### src/rtl/x25519_apb_requester_pkg.sv
// Curve25519 accelerator register map and requester op numbering.
// Shared with the accelerator's APB completer.
package Curve25519Registers;

   localparam int unsigned APB_DATA_WIDTH = 32;

   localparam logic [11:0] E_OFFSET        = 12'h000;
   localparam logic [11:0] STATUS_OFFSET   = 12'h020;
   localparam logic [11:0] CMD_OFFSET      = 12'h028;
   localparam logic [11:0] WORK_OFFSET     = 12'h060;
   localparam logic [11:0] DATA_OUT_OFFSET = 12'h140;

   localparam logic [31:0] CMD_CRYPTO_SCALARMULT = 32'h0000_0001;

   localparam logic [4:0] OP_E_LAST    = 5'd7;
   localparam logic [4:0] OP_WORK_LAST = 5'd15;
   localparam logic [4:0] OP_CMD       = 5'd16;
   localparam logic [4:0] OP_POLL      = 5'd17;
   localparam logic [4:0] OP_READ0     = 5'd18;
   localparam logic [4:0] OP_LAST      = 5'd25;

   function automatic logic [11:0] op_offset(input logic [4:0] op);
      logic [4:0] rd;
      rd = op - OP_READ0;
      if (op <= OP_E_LAST)
         return E_OFFSET + 12'({op[2:0], 2'b00});
      else if (op <= OP_WORK_LAST)
         return WORK_OFFSET + 12'({op[2:0], 2'b00});
      else if (op == OP_CMD)
         return CMD_OFFSET;
      else if (op == OP_POLL)
         return STATUS_OFFSET;
      else
         return DATA_OUT_OFFSET + 12'({rd[2:0], 2'b00});
   endfunction

endpackage

### src/rtl/x25519_apb_requester_if.sv
// APB segment between the requester and the Curve25519 accelerator completer.
interface APB #(
   parameter int unsigned ADDR_WIDTH = 32,
   parameter int unsigned DATA_WIDTH = 32
) (
   input logic pclk
);
   logic [ADDR_WIDTH-1:0]   paddr;
   logic                    psel;
   logic                    penable;
   logic                    pwrite;
   logic [DATA_WIDTH-1:0]   pwdata;
   logic [DATA_WIDTH/8-1:0] pstrb;
   logic [2:0]              pprot;
   logic [DATA_WIDTH-1:0]   prdata;
   logic                    pready;
   logic                    pslverr;

   modport requester (
      output paddr, psel, penable, pwrite, pwdata, pstrb, pprot,
      input  prdata, pready, pslverr
   );

   modport completer (
      input  pclk, paddr, psel, penable, pwrite, pwdata, pstrb, pprot,
      output prdata, pready, pslverr
   );
endinterface

### src/rtl/x25519_apb_requester_xfer.sv
// Single APB transfer engine: req (one cycle, SETUP phase) starts a transfer,
// complete pulses in the ACCESS cycle that sees pready.
module x25519_apb_xfer (
   input  logic        pclk,
   input  logic        preset_n,
   APB.requester       apb,
   input  logic        req,
   input  logic [31:0] addr,
   input  logic        write,
   input  logic [31:0] wdata,
   output logic        complete,
   output logic        slverr,
   output logic [31:0] rdata
);

   logic        in_access;
   logic [31:0] addr_q;
   logic [31:0] wdata_q;
   logic        write_q;

   always_ff @(posedge pclk) begin
      if (!preset_n) begin
         in_access <= 1'b0;
         addr_q    <= '0;
         wdata_q   <= '0;
         write_q   <= 1'b0;
      end else if (req) begin
         in_access <= 1'b1;
         addr_q    <= addr;
         wdata_q   <= wdata;
         write_q   <= write;
      end else if (complete) begin
         in_access <= 1'b0;
      end
   end

   // Setup phase drives the request fields directly; access phase replays the
   // captured copy so the bus stays stable however long pready is held off.
   assign apb.psel    = req | in_access;
   assign apb.penable = in_access;
   assign apb.paddr   = req ? addr  : addr_q;
   assign apb.pwrite  = req ? write : write_q;
   assign apb.pwdata  = req ? wdata : wdata_q;
   assign apb.pstrb   = 4'hF;
   assign apb.pprot   = 3'b000;

   assign complete = in_access & apb.pready;
   assign slverr   = complete & apb.pslverr;
   assign rdata    = apb.prdata;

endmodule

### src/rtl/x25519_apb_requester.sv
// Runs one crypto_scalarmult on the Curve25519 accelerator over APB.
// Optional poll timeout: define X25519_REQ_TIMEOUT_EN.
//
//   state    | meaning
//   S_IDLE   | waiting for start, inputs captured on accept
//   S_SETUP  | APB setup phase for the current op
//   S_ACCESS | APB access phase, waiting for pready
//   S_GAP    | idle cycles between status polls
//   S_FINISH | done pulse issued next cycle; result published on success
module x25519_apb_requester
   import Curve25519Registers::*;
#(
   parameter logic [31:0] BASE_ADDR     = 32'h0,
   parameter int unsigned POLL_GAP      = 2,
   parameter int unsigned TIMEOUT_POLLS = 4096
) (
   input  logic         pclk,
   input  logic         preset_n,
   APB.requester        apb,
   input  logic         start,
   input  logic [255:0] e,
   input  logic [255:0] work_in,
   output logic         busy,
   output logic         done,
   output logic         err,
   output logic [255:0] work_out
);

   if ($bits(apb.pwdata) != APB_DATA_WIDTH || TIMEOUT_POLLS == 0 || TIMEOUT_POLLS > 65535) begin : g_param_check
      $error("x25519_apb_requester: APB must be 32 bits and TIMEOUT_POLLS in 1..65535");
   end

   localparam logic [15:0] GAP_LOAD = (POLL_GAP > 0) ? 16'(POLL_GAP - 1) : 16'd0;

   typedef enum logic [2:0] {S_IDLE, S_SETUP, S_ACCESS, S_GAP, S_FINISH} state_t;

   state_t       state, state_nxt;
   logic [4:0]   op, op_nxt, rd_idx;
   logic         abort, abort_nxt;
   logic [15:0]  gap_cnt, gap_nxt;
   logic         capture;
   logic [255:0] e_q, work_q, shadow;

   logic         req, complete, slverr;
   logic [31:0]  rdata, xfer_addr, xfer_wdata;
   logic         xfer_write;

`ifdef X25519_REQ_TIMEOUT_EN
   logic [15:0]  poll_cnt;
   logic         poll_limit;
   assign poll_limit = ({1'b0, poll_cnt} + 17'd1) >= 17'(TIMEOUT_POLLS);
`endif

   x25519_apb_xfer u_xfer (
      .pclk     (pclk),
      .preset_n (preset_n),
      .apb      (apb),
      .req      (req),
      .addr     (xfer_addr),
      .write    (xfer_write),
      .wdata    (xfer_wdata),
      .complete (complete),
      .slverr   (slverr),
      .rdata    (rdata)
   );

   assign rd_idx = op - OP_READ0;
   assign busy   = (state != S_IDLE);

   always_comb begin
      xfer_addr  = BASE_ADDR + {20'h0, op_offset(op)};
      xfer_write = (op <= OP_CMD);
      xfer_wdata = '0;
      if (op <= OP_E_LAST)
         xfer_wdata = e_q[{op[2:0], 5'd0} +: 32];
      else if (op <= OP_WORK_LAST)
         xfer_wdata = work_q[{op[2:0], 5'd0} +: 32];
      else if (op == OP_CMD)
         xfer_wdata = CMD_CRYPTO_SCALARMULT;
   end

   always_comb begin
      state_nxt = state;
      op_nxt    = op;
      abort_nxt = abort;
      gap_nxt   = gap_cnt;
      capture   = 1'b0;
      req       = 1'b0;
      case (state)
         S_IDLE: begin
            if (start) begin
               capture   = 1'b1;
               abort_nxt = 1'b0;
               op_nxt    = 5'd0;
               state_nxt = S_SETUP;
            end
         end
         S_SETUP: begin
            req       = 1'b1;
            state_nxt = S_ACCESS;
         end
         S_ACCESS: begin
            if (complete) begin
               if (slverr) begin
                  abort_nxt = 1'b1;
                  state_nxt = S_FINISH;
               end else if (op == OP_POLL && rdata[0]) begin
`ifdef X25519_REQ_TIMEOUT_EN
                  if (poll_limit) begin
                     abort_nxt = 1'b1;
                     state_nxt = S_FINISH;
                  end else
`endif
                  if (POLL_GAP == 0) begin
                     state_nxt = S_SETUP;
                  end else begin
                     gap_nxt   = GAP_LOAD;
                     state_nxt = S_GAP;
                  end
               end else if (op == OP_POLL) begin
                  op_nxt    = OP_READ0;
                  state_nxt = S_SETUP;
               end else if (op == OP_LAST) begin
                  state_nxt = S_FINISH;
               end else begin
                  op_nxt    = op + 5'd1;
                  state_nxt = S_SETUP;
               end
            end
         end
         S_GAP: begin
            if (gap_cnt == 16'd0)
               state_nxt = S_SETUP;
            else
               gap_nxt = gap_cnt - 16'd1;
         end
         S_FINISH: state_nxt = S_IDLE;
         default:  state_nxt = S_IDLE;
      endcase
   end

   always_ff @(posedge pclk) begin
      if (!preset_n) begin
         state    <= S_IDLE;
         op       <= '0;
         abort    <= 1'b0;
         gap_cnt  <= '0;
         e_q      <= '0;
         work_q   <= '0;
         shadow   <= '0;
         done     <= 1'b0;
         err      <= 1'b0;
         work_out <= '0;
`ifdef X25519_REQ_TIMEOUT_EN
         poll_cnt <= '0;
`endif
      end else begin
         state   <= state_nxt;
         op      <= op_nxt;
         abort   <= abort_nxt;
         gap_cnt <= gap_nxt;
         done    <= (state == S_FINISH);
         err     <= (state == S_FINISH) && abort;
         if (capture) begin
            e_q    <= e;
            work_q <= work_in;
         end
         // Readback is staged so an aborted run never exposes a partial result.
         if (complete && !slverr && op >= OP_READ0)
            shadow[{rd_idx[2:0], 5'd0} +: 32] <= rdata;
         if (state == S_FINISH && !abort)
            work_out <= shadow;
`ifdef X25519_REQ_TIMEOUT_EN
         if (complete && op == OP_CMD)
            poll_cnt <= '0;
         else if (complete && op == OP_POLL)
            poll_cnt <= poll_cnt + 16'd1;
`endif
      end
   end

endmodule

### src/flat_wrapper.sv
// flat-port wrapper written by rule: the top's interface ports become plain ports
module x25519_apb_requester_flat import Curve25519Registers::*;
#(
   parameter logic [31:0] BASE_ADDR     = 32'h0,
   parameter int unsigned POLL_GAP      = 2,
   parameter int unsigned TIMEOUT_POLLS = 4096
)
  (pclk, preset_n, start, e, work_in, busy, done, err, work_out, apb_paddr, apb_psel, apb_penable, apb_pwrite, apb_pwdata, apb_pstrb, apb_pprot, apb_prdata, apb_pready, apb_pslverr);
  APB apb_i (.pclk(pclk));
  input  logic pclk;
  input  logic preset_n;
  input  logic start;
  input  logic [255:0] e;
  input  logic [255:0] work_in;
  output logic busy;
  output logic done;
  output logic err;
  output logic [255:0] work_out;
  output wire logic [$bits(apb_i.paddr)-1:0] apb_paddr;
  output wire logic [$bits(apb_i.psel)-1:0] apb_psel;
  output wire logic [$bits(apb_i.penable)-1:0] apb_penable;
  output wire logic [$bits(apb_i.pwrite)-1:0] apb_pwrite;
  output wire logic [$bits(apb_i.pwdata)-1:0] apb_pwdata;
  output wire logic [$bits(apb_i.pstrb)-1:0] apb_pstrb;
  output wire logic [$bits(apb_i.pprot)-1:0] apb_pprot;
  input wire logic [$bits(apb_i.prdata)-1:0] apb_prdata;
  input wire logic [$bits(apb_i.pready)-1:0] apb_pready;
  input wire logic [$bits(apb_i.pslverr)-1:0] apb_pslverr;
  assign apb_paddr = apb_i.paddr;
  assign apb_psel = apb_i.psel;
  assign apb_penable = apb_i.penable;
  assign apb_pwrite = apb_i.pwrite;
  assign apb_pwdata = apb_i.pwdata;
  assign apb_pstrb = apb_i.pstrb;
  assign apb_pprot = apb_i.pprot;
  assign apb_i.prdata = apb_prdata;
  assign apb_i.pready = apb_pready;
  assign apb_i.pslverr = apb_pslverr;
  x25519_apb_requester #(.BASE_ADDR(BASE_ADDR), .POLL_GAP(POLL_GAP), .TIMEOUT_POLLS(TIMEOUT_POLLS)) u_core (.pclk(pclk), .preset_n(preset_n), .apb(apb_i), .start(start), .e(e), .work_in(work_in), .busy(busy), .done(done), .err(err), .work_out(work_out));
endmodule
### config.mk
export PLATFORM = asap7
export DESIGN_NAME = x25519_apb_requester_flat
export DESIGN_NICKNAME = d
export VERILOG_FILES = /design/src/rtl/x25519_apb_requester_pkg.sv /design/src/rtl/x25519_apb_requester_if.sv /design/src/rtl/x25519_apb_requester_xfer.sv /design/src/rtl/x25519_apb_requester.sv /design/src/flat_wrapper.sv
export SDC_FILE = /design/constraint.sdc
export NUM_CORES = 2
export LEC_CHECK = 0
export BUFFER_PORTS_ARGS = -buffer_cell BUFx2_ASAP7_75t_R
export CORE_ASPECT_RATIO = 0.6
export CORE_MARGIN = 0.5
export CORE_UTILIZATION = 37
export CORNER = BC
export DETAILED_ROUTE_END_ITERATION = 12
export SLEW_MARGIN = 20
export SYNTH_ARGS = -nofsm -noshare
export SYNTH_HDL_FRONTEND = slang
export SYNTH_SLANG_ARGS = --single-unit
### constraint.sdc
# times in ps, capacitances in fF
create_clock -name pclk -period 430 [get_ports pclk]
set_input_delay 43 -clock pclk [delete_from_list [all_inputs] [get_ports pclk]]
set_output_delay 43 -clock pclk [all_outputs]
set_load 0.5 [all_outputs]
; ---- After elaboration in Yosys (flattened, before gate mapping)
; Cells that the tools add are included.
[word_totals]
register_bits = 1117
latch_bits = 0
ram_bits = 0
mem_bits_ro = 0
input_bits = 549
out_inout_bits = 333
wordCells = 104
mem_count = 0
[classes]
add_sub_neg = 6
multipliers = 0
n_div = 0
n_lt_le_gt_ge = 4
eq_ne = 16
shift = 4
mux = 40
bitwise = 3
reduce_logical = 17
[op_table]
columns = operator, n
row1 = indexed part select 256 x 9 -> 32 bit, 2
row2 = bitwise mux 256 bit, 1
row3 = "variable shift 32 x 10 -> 256 bit, first input constant", 1
row4 = indexed part select 32 x 10 -> 256 bit, 1
row5 = two-way mux 32 bit, 4
row6 = two-way mux 16 bit, 4
row7 = two-way mux 12 bit, 4
row8 = case mux 16 bit (2 select lines), 1
row9 = two-way mux 5 bit, 6
row10 = two-way mux 3 bit, 7
row11 = logical NOT 16 bit, 1
row12 = "subtractor 16 x 1 -> 16 bit, second input constant", 1
row13 = "== test 5 bit, second input constant", 3
row14 = case mux 3 bit (4 select lines), 1
row15 = "adder 9 x 5 -> 10 bit, first input constant", 1
row16 = two-way mux 1 bit, 10
row17 = negator 8 -> 10 bit, 1
row18 = case mux 5 bit (2 select lines), 1
row19 = "adder 7 x 5 -> 8 bit, first input constant", 1
row20 = "inequality test 2 x 1 -> 1 bit, second input constant", 4
row21 = "inequality test 2 bit, second input constant", 4
row22 = "== test 3 x 2 -> 1 bit, second input constant", 2
row23 = AND reduction 6 bit, 1
row24 = nonzero test 2 bit, 3
row25 = 19 further kinds, 25

; ---- Depth between registers and ports, before layout
[depth]
ltp_word = 7
depth_mapped = 8
ltp_nobuf = 5

; ---- By module
; Synthesis repeated with hierarchy kept, for this count alone.
[unflattened]
cells_unflattened = 5385
area_unflattened_um2 = 709.973
[modules_own_cells]
columns = module, instances, cells_per_inst, area_per_inst_um2, seq_area_each_um2
row1 = x25519_apb_requester, 1, 4990, 661.145, 306.472
row2 = x25519_apb_xfer, 1, 395, 48.828, 19.246

; ---- Worst setup path after synthesis
; Ideal clock, no wire load.
[synth_timing]
kind = register to output
start = register u_core.op[1]
end = output apb_pwdata[10]
arrival_ps = 187.2
t_required_ps = 387.0
path_slack_ps = 199.8
stages_incl_launch_ff = 8
path_buffers = 3
cell_sequence = DFFHQNx1 > BUFx3 > BUFx3 > BUFx2 > OA211x2 > AO21x1 > OA21x2 > OR3x1
[synth_between]
elab_chain_cells = 4
elab_cells_between_ends = 7
cone_classes = 2 x order compare / 2 x shift / 3 x mux
[synth_lines]
columns = element, line
row1 = "start, declared", x25519_apb_requester.sv:38  ; logic [4:0] op, op_nxt, rd_idx;
row2 = "start signal, assigned", x25519_apb_requester.sv:159  ; op <= op_nxt;
row3 = indexed part select 256 x 9 -> 32 bit or less-or-equal comparator 5 x 4 -> 1 bit (tied branches), "x25519_apb_requester.sv:77, x25519_apb_requester.sv:76"
row4 = two-way mux 32 bit, x25519_apb_requester.sv:76  ; else if (op <= OP_WORK_LAST)
row5 = two-way mux 32 bit *, x25519_apb_requester.sv:74  ; if (op <= OP_E_LAST)
row6 = two-way mux 32 bit *, --
row7 = "end, declared", flat_wrapper.sv:23  ; output wire logic [$bits(apb_i.pwdata)-1:0] apb_pwdata;
; Every way passes the cells marked *; elsewhere a longest branch is shown, timed or not.

; ---- Worst setup path after layout
[layout_timing]
start = register u_core.op[1]
end = output apb_pwdata[30]
; Same word-level chain as after synthesis.

==> flow_metrics.env <==
export IMPL_io_pins=882
export IMPL_ir_drop_v=0.00488
export IMPL_track_usage_pct=13.1
export IMPL_arrival_ps=378
export IMPL_crit_fanout=45
export IMPL_setup_tns_ps=0
export IMPL_max_clock_freq_mhz=2370
export IMPL_grtUsagem2_pct=31.9
export IMPL_syn_to_final_growth_pct=26.7
export IMPL_routed_wl_um=22900
export IMPL_end_kind="output port"
export IMPL_drive_gt1_share_pct=55.0
export IMPL_cts_root_buf="BUFx16f"
export IMPL_drv_cap=0
export IMPL_grtUsagem4_pct=5.30
export IMPL_outcome="complete, but fails checks"
export IMPL_cp_required_ps=387
export IMPL_async_reset_ff_share_pct=0
export IMPL_grt_max_degree=121
export IMPL_post_dp_hpwl_um=15900
export IMPL_start_util_pct=37.3
export IMPL_die_x_um=57.2
export IMPL_viasPerCell=7.84
export IMPL_firstDrtPassIters=4
export IMPL_core_mm2=0.00188
export IMPL_grt_pass1_wl_um=31700
export IMPL_synthFlopType="DFFHQNx1"
export IMPL_h_tree_depth=2
export IMPL_clk_latency_ps=88
export IMPL_internal_power_w=0.00814
export IMPL_ys_types=36
export IMPL_grt_ovfl_total=0
export IMPL_grt_pass1_vias=51155
export IMPL_final_max_slew_violation_count=0
export IMPL_place_congestion=0.613
export IMPL_hold_ws_ps=-2.41
export IMPL_reg2regPathDepth=6
export IMPL_rsz0062_at_grt="no"
export IMPL_swShare_pct=27.3
export IMPL_cts_buffer_depth=3
export IMPL_drt_iter0_drc=1672
export IMPL_worstSetupPathType="reg -> out"
export IMPL_nNetsFinal=7799
export IMPL_finalPower_w=0.0112
export IMPL_violations="hold timing"
export IMPL_yosysWarnings=1
export IMPL_cts_setup_buffers=0
export IMPL_crit_path_start_kind="flip-flop"
export IMPL_synth_seq_cells=1117
export IMPL_tritoncts="built"
export IMPL_grt_busiest_layer="M2"
export IMPL_fin_crit_sh_pct=97.9
export IMPL_clock_sinks=1117
export IMPL_p_clk_share_pct=30.7
export IMPL_syn_avg_cell_area_um2=0.134
export IMPL_min_period_ps=421
export IMPL_max_slew_margin_rel_pct=24.0
export IMPL_fin_worst_skew_ps=16.6
export IMPL_ant_nets=0
export IMPL_min_path_cells=2
export IMPL_seq_power_share_pct=43.1
export IMPL_clk_pin_slew_ps=23
export IMPL_seq_area_frac_synth_pct=46.5
export IMPL_cts_inserted_buffers=54
export IMPL_syn_inst=5234
export IMPL_grt_use_m3_pct=23.5
export IMPL_hp_class="in -> reg"
export IMPL_synth_area_um2=700
export IMPL_p_per_area_mw_per_mm2=12600
export IMPL_finalSetupViolations=0
export IMPL_die_area_mm2=0.00198
export IMPL_vias=60135
export IMPL_die_height_um=34.7
export IMPL_numPortBuffers=874
export IMPL_route_detailed_drc=0
export IMPL_p_comb_share_pct=26.2
export IMPL_switching_power_w=0.00305
export IMPL_insertedDiodeCount=0
export IMPL_n_fill_cell=8991
export IMPL_r2r_slack_ps=92
export IMPL_rows=124
export IMPL_wl_per_cell_um=2.99
export IMPL_hold_viol=4
export IMPL_tightest_slew_ps=243
export IMPL_p_leak_nw=591
-- critical path, cell delays in order, from the launching register on --
cell and delay [ps]:
DFFHQNx3 79, BUFx3 56, OA211x2 50, OR3x1 26, AND3x1 17, OR3x1 21, BUFx2 14
-- stage by stage --
| stage | cell area [um^2] | util (%) | instances | worst slack [ps] |
|---|---|---|---|---|
| global route | 888 | 47.3 | 7669 | 4.71 |
| floorplan | 701 | - | 5239 | 200 |
| CTS | 871 | 46.4 | 7453 | 16.4 |
| finish | 888 | 47.3 | 7669 | 8.86 |
| detailed placement | 750 | 39.9 | 6108 | 112 |
| global placement | 750 | 39.9 | 6108 | 113 |
-- repair_timing --
item	4_1_cts	5_1_grt
hold buffers	1244	214
hold endpoints to repair	704	130
gates resized for setup	0	0
-- metal layers --
layer / vias to the layer above / wire (um)
M1: 21930 / -
M2: 32818 / 8760
M3: 4470 / 9970
M4: 909 / 3020
M5: 6 / 1170
M6: 2 / 1
M7: - / 0
-- power by group through the flow --
stage | Clock [W] | Combinational (W) | Sequential, W
3_5_place_dp | 0 | 0.00234 | 0.00496
2_1_floorplan | 0 | 0.00193 | 0.00493
5_1_grt | 0.00355 | 0.00303 | 0.00484
6_report | 0.00344 | 0.00293 | 0.00483
3_3_place_gp | 0 | 0.00234 | 0.00497
4_1_cts | 0.00344 | 0.00282 | 0.00483
-- kinds of logic (layout without fill, tap and decap cells) --
kind of cell | after synthesis | after routing | share of synthesized area [%]
other | 2 | 7 | 0.0125
AOI/OAI and AO/OA | 1772 | 1772 | 28.2
DFF | 1117 | 1117 | 46.5
buffers and inverters | 1039 | 3095 | 8.85
and+or+nand+nor | 1304 | 1304 | 16.4
-- final timing paths --
check,startpoint,to
max,u_core.op[1]$_SDFFE_PN0P_,apb_pwdata[30]
min,preset_n,u_core.u_xfer.addr_q[7]$_SDFF_PN0_
max reg2reg,u_core.state[1]$_SDFFE_PN0P_,u_core.work_q[158]$_SDFFE_PN0P_
min reg2reg,u_core.gap_cnt[15]$_SDFFE_PN0P_,u_core.gap_cnt[15]$_SDFFE_PN0P_
-- cell type report --
type	instances	area, um^2	area share, %
clock buffers	85	28.1	3.17
clock inverters	16	2.43	0.274
inverters	541	23.7	2.67
multi-input cells	3076	313	35.3
flip-flops and latches	1117	326	36.7
well taps	374	10.9	1.23
tie cells	7	0.306	0.0345
repair buffers	2453	184	20.7
-- registers in the layout, indices dropped and copies added (netlist names) --
register and count:
u_core.work_out 256, u_core.u_xfer.wdata_q 32, u_core.state 3, u_core.shadow 256, u_core.op 5, u_core.e_q 256, u_core.done 1, u_core.u_xfer.apb.penable 1
u_core.u_xfer.write_q 1, u_core.gap_cnt 16, u_core.abort 1, u_core.work_q 256, u_core.u_xfer.addr_q 32, u_core.err 1
-- cell usage after synthesis (all sizes together) (2+ instances only) --
cell | n | area, um^2
OR2 | 8 | 0.700
AND3 | 39 | 3.41
AO32 | 3 | 0.350
AND5 | 5 | 0.933
DFFHQN | 1117 | 326
AO21 | 360 | 31.5
AND2 | 51 | 4.46
OA211 | 1204 | 140
AOI21 | 10 | 1.17
OA31 | 32 | 7.00
NOR2 | 64 | 5.60
OR5 | 5 | 0.583
NAND2 | 1036 | 90.7
OR4 | 2 | 0.204
BUF | 498 | 38.3
OR3 | 81 | 7.09
AND4 | 11 | 1.12
OA21 | 150 | 15.3
OAI21 | 6 | 0.700
OAI22 | 3 | 0.437
INV | 541 | 23.7
-- cell usage in the layout, fill, tap and decap left out, types with 4 or more instances in the layout --
cell type / n
BUFx6f: 40
AO21x1: 360
BUFx12: 11
NOR2x1: 64
NAND2x1: 1035
BUFx24: 51
BUFx3: 79
INVx3: 7
OR3x1: 76
AND2x2: 51
AND3x1: 37
OR5x1: 5
BUFx16f: 7
OR3x2: 4
OAI21x1: 6
DFFHQNx1: 1116
AOI21x1: 10
OA21x2: 150
BUFx2: 2340
AND4x1: 10
INVx1: 539
OA31x2: 32
OR2x2: 8
TIEHIx1: 4
OA211x2: 1204
BUFx4f: 8
No activity file was read; power rests on OpenSTA's default activity.
